$ cat src/rtl/chip_invaders_pkg.sv
// Shared game-logic types and constants: shot FSM states, position width,
// LFSR seed/taps and the level-scaled cooldown reload.
package chip_invaders_pkg;

  typedef enum logic [1:0] {COOLDOWN, SCAN, OFFER} shot_state_t;

  localparam int          POS_W     = 16;
  localparam logic [15:0] LFSR_SEED = 16'hACE1;
  // Taps 16,14,13,11 expressed as 0-based bit positions 15,13,12,10.
  localparam logic [15:0] LFSR_TAPS = 16'hB400;

  // A negative or sub-floor difference both clamp to the floor.
  function automatic logic [POS_W-1:0] cooldown_reload(input logic [3:0] lvl,
                                                       input int base,
                                                       input int step,
                                                       input int floor_v);
    int dec, diff;
    dec  = int'(lvl) * step;
    diff = base - dec;
    if (diff < floor_v) cooldown_reload = POS_W'(floor_v);
    else                cooldown_reload = POS_W'(diff);
  endfunction

endpackage

$ cat src/rtl/alien_shot_scheduler_if.sv
// Shot spawn channel from the scheduler (master) to the alien bullet pool (slave).
interface alien_shot_scheduler_if #(
  parameter int NUM_COLS = 5
);
  localparam int COL_W = (NUM_COLS > 1) ? $clog2(NUM_COLS) : 1;

  logic                                shot_valid;
  logic                                shot_ready;
  logic [chip_invaders_pkg::POS_W-1:0] shot_x;
  logic [chip_invaders_pkg::POS_W-1:0] shot_y;
  logic [COL_W-1:0]                    shot_col;

  modport master (output shot_valid, shot_x, shot_y, shot_col, input  shot_ready);
  modport slave  (input  shot_valid, shot_x, shot_y, shot_col, output shot_ready);
endinterface

$ cat src/rtl/lfsr16.sv
// Free-running 16-bit Fibonacci LFSR shared by the random game events.
module lfsr16
  import chip_invaders_pkg::*;
(
  input  logic        clk,
  input  logic        rst_n,
  output logic [15:0] q
);
  always_ff @(posedge clk or negedge rst_n) begin
    if (!rst_n) q <= LFSR_SEED;
    else        q <= {q[14:0], ^(q & LFSR_TAPS)};
  end
endmodule

$ cat src/rtl/alien_shot_scheduler.sv
// Alien fire scheduler: level-scaled cooldown, random-start column scan and a
// single registered shot offer, with a cap on alien shots in flight.
module alien_shot_scheduler
  import chip_invaders_pkg::*;
#(
  parameter int NUM_ROWS      = 3,
  parameter int NUM_COLS      = 5,
  parameter int BASE_COOLDOWN = 120,
  parameter int LEVEL_STEP    = 8,
  parameter int MIN_COOLDOWN  = 16,
  parameter int MAX_SHOTS     = 3,
  parameter int SHOT_OFFSET_X = 8,
  parameter int SHOT_OFFSET_Y = 16
) (
  input  logic                                        clk,
  input  logic                                        rst_n,
  input  logic                                        fire_enable,
  input  logic [3:0]                                  level,
  input  logic [NUM_ROWS-1:0][NUM_COLS-1:0]             armed_matrix,
  input  logic [NUM_ROWS-1:0][NUM_COLS-1:0][POS_W-1:0]  alien_positions_x,
  input  logic [NUM_ROWS-1:0][NUM_COLS-1:0][POS_W-1:0]  alien_positions_y,
  input  logic                                        shot_retired,
  output logic [2:0]                                  shots_in_flight,
  alien_shot_scheduler_if.master                      shot
);
  localparam int COL_W = (NUM_COLS > 1) ? $clog2(NUM_COLS) : 1;
  localparam int ROW_W = (NUM_ROWS > 1) ? $clog2(NUM_ROWS) : 1;

  shot_state_t      state_q;
  logic [15:0]      cnt_q, lfsr_q, cd_reload;
  logic [COL_W-1:0] scan_col_q, scanned_q, col_q, start_col, next_col;
  logic [POS_W-1:0] x_q, y_q;
  logic             valid_q;
  logic [2:0]       inflight_q;
  logic             col_hit, handshake, retire, cd_run;
  logic [ROW_W-1:0] hit_row;
  logic             unused_lfsr_hi;

  lfsr16 u_lfsr (.clk(clk), .rst_n(rst_n), .q(lfsr_q));

  assign cd_reload      = cooldown_reload(level, BASE_COOLDOWN, LEVEL_STEP, MIN_COOLDOWN);
  assign start_col      = COL_W'(32'(lfsr_q[7:0]) % NUM_COLS);
  assign unused_lfsr_hi = ^lfsr_q[15:8];
  assign next_col       = (scan_col_q == COL_W'(NUM_COLS-1)) ? '0 : scan_col_q + 1'b1;
  assign handshake      = valid_q && shot.shot_ready;
  assign retire         = shot_retired && (inflight_q != 3'd0);
  assign cd_run         = fire_enable && (inflight_q < 3'(MAX_SHOTS));

  // Later rows overwrite earlier ones, so a malformed column yields its highest row.
  always_comb begin
    col_hit = 1'b0;
    hit_row = '0;
    for (int r = 0; r < NUM_ROWS; r++) begin
      if (armed_matrix[r][scan_col_q]) begin
        col_hit = 1'b1;
        hit_row = ROW_W'(r);
      end
    end
  end

  always_ff @(posedge clk or negedge rst_n) begin
    if (!rst_n) begin
      state_q    <= COOLDOWN;
      cnt_q      <= 16'(BASE_COOLDOWN);
      scan_col_q <= '0;
      scanned_q  <= '0;
      valid_q    <= 1'b0;
      x_q        <= '0;
      y_q        <= '0;
      col_q      <= '0;
      inflight_q <= '0;
    end else begin
      if (handshake && !retire && (inflight_q < 3'(MAX_SHOTS))) inflight_q <= inflight_q + 3'd1;
      else if (retire && !handshake)                            inflight_q <= inflight_q - 3'd1;

      case (state_q)
        COOLDOWN: if (cd_run) begin
          cnt_q <= cnt_q - 16'd1;
          if (cnt_q <= 16'd1) begin
            state_q    <= SCAN;
            scan_col_q <= start_col;
            scanned_q  <= '0;
          end
        end
        SCAN: begin
          if (!fire_enable) begin
            state_q <= COOLDOWN;
            cnt_q   <= cd_reload;
          end else if (col_hit) begin
            x_q     <= alien_positions_x[hit_row][scan_col_q] + POS_W'(SHOT_OFFSET_X);
            y_q     <= alien_positions_y[hit_row][scan_col_q] + POS_W'(SHOT_OFFSET_Y);
            col_q   <= scan_col_q;
            valid_q <= 1'b1;
            state_q <= OFFER;
          end else if (scanned_q == COL_W'(NUM_COLS-1)) begin
            state_q <= COOLDOWN;
            cnt_q   <= cd_reload;
          end else begin
            scan_col_q <= next_col;
            scanned_q  <= scanned_q + 1'b1;
          end
        end
        // Handshake takes priority; a disabled, unaccepted offer is withdrawn.
        OFFER: if (shot.shot_ready || !fire_enable) begin
          valid_q <= 1'b0;
          state_q <= COOLDOWN;
          cnt_q   <= cd_reload;
        end
        default: state_q <= COOLDOWN;
      endcase
    end
  end

  assign shot.shot_valid = valid_q;
  assign shot.shot_x     = x_q;
  assign shot.shot_y     = y_q;
  assign shot.shot_col   = col_q;
  assign shots_in_flight = inflight_q;
endmodule

$ cat src/flat_wrapper.sv
// flat-port wrapper written by rule: the top's interface ports become plain ports
module alien_shot_scheduler_flat import chip_invaders_pkg::*;
#(
  parameter int NUM_ROWS      = 3,
  parameter int NUM_COLS      = 5,
  parameter int BASE_COOLDOWN = 120,
  parameter int LEVEL_STEP    = 8,
  parameter int MIN_COOLDOWN  = 16,
  parameter int MAX_SHOTS     = 3,
  parameter int SHOT_OFFSET_X = 8,
  parameter int SHOT_OFFSET_Y = 16
)
  (clk, rst_n, fire_enable, level, armed_matrix, alien_positions_x, alien_positions_y, shot_retired, shots_in_flight, shot_shot_valid, shot_shot_x, shot_shot_y, shot_shot_col, shot_shot_ready);
  alien_shot_scheduler_if #(.NUM_COLS(NUM_COLS)) shot_i ();
  input  logic clk;
  input  logic rst_n;
  input  logic fire_enable;
  input  logic [3:0] level;
  input  logic [NUM_ROWS-1:0][NUM_COLS-1:0] armed_matrix;
  input  logic [NUM_ROWS-1:0][NUM_COLS-1:0][POS_W-1:0] alien_positions_x;
  input  logic [NUM_ROWS-1:0][NUM_COLS-1:0][POS_W-1:0] alien_positions_y;
  input  logic shot_retired;
  output logic [2:0] shots_in_flight;
  output wire logic [$bits(shot_i.shot_valid)-1:0] shot_shot_valid;
  output wire logic [$bits(shot_i.shot_x)-1:0] shot_shot_x;
  output wire logic [$bits(shot_i.shot_y)-1:0] shot_shot_y;
  output wire logic [$bits(shot_i.shot_col)-1:0] shot_shot_col;
  input wire logic [$bits(shot_i.shot_ready)-1:0] shot_shot_ready;
  assign shot_shot_valid = shot_i.shot_valid;
  assign shot_shot_x = shot_i.shot_x;
  assign shot_shot_y = shot_i.shot_y;
  assign shot_shot_col = shot_i.shot_col;
  assign shot_i.shot_ready = shot_shot_ready;
  alien_shot_scheduler #(.NUM_ROWS(NUM_ROWS), .NUM_COLS(NUM_COLS), .BASE_COOLDOWN(BASE_COOLDOWN), .LEVEL_STEP(LEVEL_STEP), .MIN_COOLDOWN(MIN_COOLDOWN), .MAX_SHOTS(MAX_SHOTS), .SHOT_OFFSET_X(SHOT_OFFSET_X), .SHOT_OFFSET_Y(SHOT_OFFSET_Y)) u_core (.clk(clk), .rst_n(rst_n), .fire_enable(fire_enable), .level(level), .armed_matrix(armed_matrix), .alien_positions_x(alien_positions_x), .alien_positions_y(alien_positions_y), .shot_retired(shot_retired), .shots_in_flight(shots_in_flight), .shot(shot_i));
endmodule
$ cat config.mk
export PLATFORM = ihp-sg13g2
export DESIGN_NAME = alien_shot_scheduler_flat
export DESIGN_NICKNAME = d
export VERILOG_FILES = /design/src/rtl/chip_invaders_pkg.sv /design/src/rtl/alien_shot_scheduler_if.sv /design/src/rtl/lfsr16.sv /design/src/rtl/alien_shot_scheduler.sv /design/src/flat_wrapper.sv
export SDC_FILE = /design/constraint.sdc
export NUM_CORES = 1
export LEC_CHECK = 0
export ABC_AREA = 1
export BUFFER_PORTS_ARGS = -buffer_cell sg13g2_buf_2
export CAP_MARGIN = 25
export CORE_UTILIZATION = 50
export DETAILED_ROUTE_END_ITERATION = 8
export HOLD_SLACK_MARGIN = 0.1
export PLACE_DENSITY = 0.87
export SLEW_MARGIN = 0
export SYNTH_ARGS = -nofsm -noshare
export SYNTH_HDL_FRONTEND = slang
export SYNTH_SLANG_ARGS = --single-unit
$ cat constraint.sdc
create_clock -name clk -period 3.7 [get_ports clk]
set_clock_uncertainty 0.1 [all_clocks]
set_input_delay 0 -clock clk [delete_from_list [all_inputs] [get_ports clk]]
set_output_delay 0 -clock clk [all_outputs]
set_load 0.01 [all_outputs]
==> summary.txt <==
Global routing
  • Grt peak-use layer: Metal2
  • Metal3 GRT Util: between 30 and 40%
  • GR Util Metal2: ~43%
  • Initial antenna violation count: 0
  • Overflow after GRT: 0
  • Number of global-route vias before repair: 12.3k
  • Metal4 usage: between 2 and 3%
  • Largest net degree at the start of global routing: 17
  • Global-route wire length before repair: 90400 um
  • Overall global routing resource usage: approximately a fifth

Layout
  • Fin nets: roughly 2.6k
  • Fill count: 1434
  • Share of cells above drive strength 1: about 29%
  • Area Growth Syn to Fin: 48.7%
  • Antenna fix cells: 0
  • Core Util, Final: 75.7%

Synth
  • Top post-synthesis cells by count: a21oi_1 (227), o21ai_1 (201), inv_1 (170)
  • Synth Cell Area: roughly 15000 um^2
  • Largest cells by area after synthesis: dfrbpq_1 (26%), a21oi_1 (14%), o21ai_1 (12%)
  • Yosys cell types: 32
  • Most common flop cell mapped by yosys: dfrbpq_1
  • Avg Inst Size Synth: 10.9 um^2
  • Synth top area share: 26.0%
  • Most common cell in the netlist: a21oi_1
  • Yosys reg bits: 79
  • Syn_nets: 1869
  • Post-Synthesis Cells: 1365
  • Synth warn: 1
  • Sequential area share after synthesis: around a quarter
  • Leading area contributor after synthesis: dfrbpq_1

Clocking
  • Reg clk slew, reported paths: 0.03 ns
  • Clk buf depth: 2
  • Clk sinks: 79
  • Latest clock arrival within the worst-skew pair: 0.29 ns
  • Cts bufs inserted: 17
  • H-tree level count: 4
  • CTS tree: done
  • Clk root buf: buf_8

Status
  • Outcome: finished, violations left
  • Violations in the final reports: max-fanout violations

Worst hold path
  • Worst Hold Endpoint: u_core.u_lfsr.q[9]
  • Hold path depth: 0
  • HP Class: flip-flop to flip-flop
  • Hold Path Origin: u_core.u_lfsr.q[8]

Routing
  • WL per Instance: roughly 30 um
  • Routed wire length: between 60000 and 70000 um
  • Routed Antenna Nets: 0
  • Iteration-0 DRC Markers: 1147
  • TritonRoute pass-1 iters: 5
  • DRC viols: 0
  • Via count: 12.9k
  • Via density: around 6.3

Place
  • DP Worst Slack: around 0.42 ns
  • Dpl hpwl: 52700 um
  • IO buf count: 542
  • Routability Congestion: approximately 0.67

Timing
  • Relative max-transition margin: between 80% and 90%
  • Final hold vios: 0
  • Crit path time final: roughly 3.5 ns
  • Final setup fails: 0
  • Peak Freq: 0.289 GHz
  • Max-fanout violation count: 1
  • Final setup margin: 0.236 ns
  • Hold slack final: around 0.10 ns
  • Final Cycle Share: 93.6%
  • Pins over their slew limit: 0
  • Worst Tran Pin Value: 0.339 ns

Floorplan
  • Die area: 43000 um^2
  • Starting Density: 50.9%
  • Ports: 543
  • Die height: 207 um
  • Core area: 29200 um^2
  • Die width: 207 um
  • Row count: 45
  • Tapcells: 0

Setup path
  • Crit Path Max Fanout: 8
  • Crit start category: flip-flop
  • FF-to-FF End: u_core.shot.shot_x[15]
  • Critical Path AT: 3.54 ns
  • Critical Path RT: 3.77 ns
  • R2R depth: 24
  • Worst setup EP type: flip-flop
  • Flop-to-flop setup slack: 0.24 ns
  • CP Class: flip-flop to flip-flop
  • Worst reg2reg path startpoint: u_core.scan_col_q[0]

Power and ir drop
  • Leakage: roughly 610 nW
  • Design Power: roughly 0.0028 W
  • Maximum vdd ir drop: about 3.6 mV
  • P per Cell Area: 127 nW/um^2

Job
  • Maxcap violations: 0
==> per-layer routing <==
layer / wire (um) / vias to the layer above / part of all wire, %
Metal1: - / 6070 / -
Metal2: 26000 / 5914 / 41
Metal3: 29800 / 925 / 47
Metal4: 7430 / 24 / 12
Metal5: 157 / - / 0.25
==> cell usage in the layout (no fill, tap or decap), types with 2 or more instances in the layout <==
cell type and count:
buf_2 554, a21o_1 13, nor2_2 4, buf_1 142, nor2_1 113, nand4_1 18, nor3_2 5, dlygate4sd3_1 81
nand2_1 169, a221oi_1 17, nand3_1 70, a21oi_1 227, xor2_1 3, dfrbpq_1 79, xnor2_1 13, nand2_2 3
nor3_1 21, and3_1 4, o21ai_1 201, and2_1 3, inv_2 2, inv_1 171, nor4_1 3, buf_16 16
nand3b_1 4, nor2b_1 16, a22oi_1 52, nand2b_1 53
==> worst max path at each step <==
| stage | startpoint | endpoint | slack, ns | cells past startpoint |
|---|---|---|---|---|
| after CTS | u_core.scan_col_q[0] | u_core.shot.shot_x[15] | 0.16 | 23 |
| after global placement | u_core.scan_col_q[0] | u_core.shot.shot_y[15] | 0.56 | 24 |
| final | u_core.scan_col_q[0] | u_core.shot.shot_x[15] | 0.24 | 24 |
| after detailed placement | u_core.scan_col_q[0] | u_core.shot.shot_y[15] | 0.42 | 24 |
| after floorplan | u_core.scan_col_q[0] | u_core.shot.shot_y[15] | 1.39 | 25 |
| after global routing | u_core.scan_col_q[0] | u_core.shot.shot_x[15] | -0.02 | 24 |
==> flip-flops by register name, indices dropped and copies added (netlist names) <==
signal / flops
u_core.cnt_q: 16
u_core.shot.shot_x: 16
u_core.shot.shot_y: 16
u_core.u_lfsr.q: 16
u_core.scan_col_q: 3
u_core.scanned_q: 3
u_core.shot.shot_col: 3
u_core.shots_in_flight: 3
u_core.state_q: 2
u_core.shot.shot_valid: 1
==> layout make-up <==
| type | instances | area [um^2] | area share, % |
|---|---|---|---|
| Clock buffer | 17 | 749 | 3.39 |
| Clock inverter | 1 | 5.44 | 0.0246 |
| Inverter | 173 | 951 | 4.30 |
| Multi-Input combinational cell | 1015 | 9140 | 41.4 |
| Sequential cell | 79 | 3870 | 17.5 |
| Timing Repair Buffer | 778 | 7390 | 33.4 |
==> cells by family (layout without fill, tap and decap cells) <==
group / count (synthesis) / in the layout / share of synthesized area, %
compound gates: 511 / 511 / 32.8
simple gates: 488 / 488 / 27.2
buf+inv: 271 / 969 / 12.5
flops: 79 / 79 / 26.0
xor+xnor: 16 / 16 / 1.56
==> power breakdown <==
| part | total, W | switching (W) | internal [W] |
|---|---|---|---|
| registers | 0.00124 | 0.0000334 | 0.00120 |
| clock network | 0.000929 | 0.000282 | 0.000647 |
| logic | 0.000636 | 0.000306 | 0.000330 |
==> stage by stage <==
stage	instances	area [um^2]	setup TNS, ns
2_1_floorplan	1365	14900	0
3_3_place_gp	1957	20000	0
3_5_place_dp	1957	20000	0
4_1_cts	2056	22000	0
5_1_grt	2063	22100	-0.0182
6_report	2063	22100	0
==> critical path, cell delays in order (launching register included) <==
cell and delay, ns:
dfrbpq_1 0.19, buf_1 0.15, inv_1 0.08, nand2_1 0.07
nor2b_1 0.05, nor2_1 0.05, nand2_1 0.09, a21oi_2 0.14
buf_1 0.17, buf_1 0.19, nand2_1 0.09, nand3_1 0.04
dlygate4sd3_1 0.37, nand2b_1 0.05, dlygate4sd3_1 0.38, nand2_1 0.07
nand2_1 0.13, nor3_2 0.15, nand4_1 0.14, buf_2 0.11
nor3_2 0.15, nand4_1 0.24, nand2_1 0.07, nand2_1 0.05
nand2_1 0.03
==> repair_timing <==
action | CTS | global route
setup endpoints to repair | 0 | 9
hold buffers | 81 | 0
setup buffers | 0 | 7
endpoints found under the hold margin | 55 | 0
gates resized for setup | 0 | 8
Power figures use the tool's default switching activity.
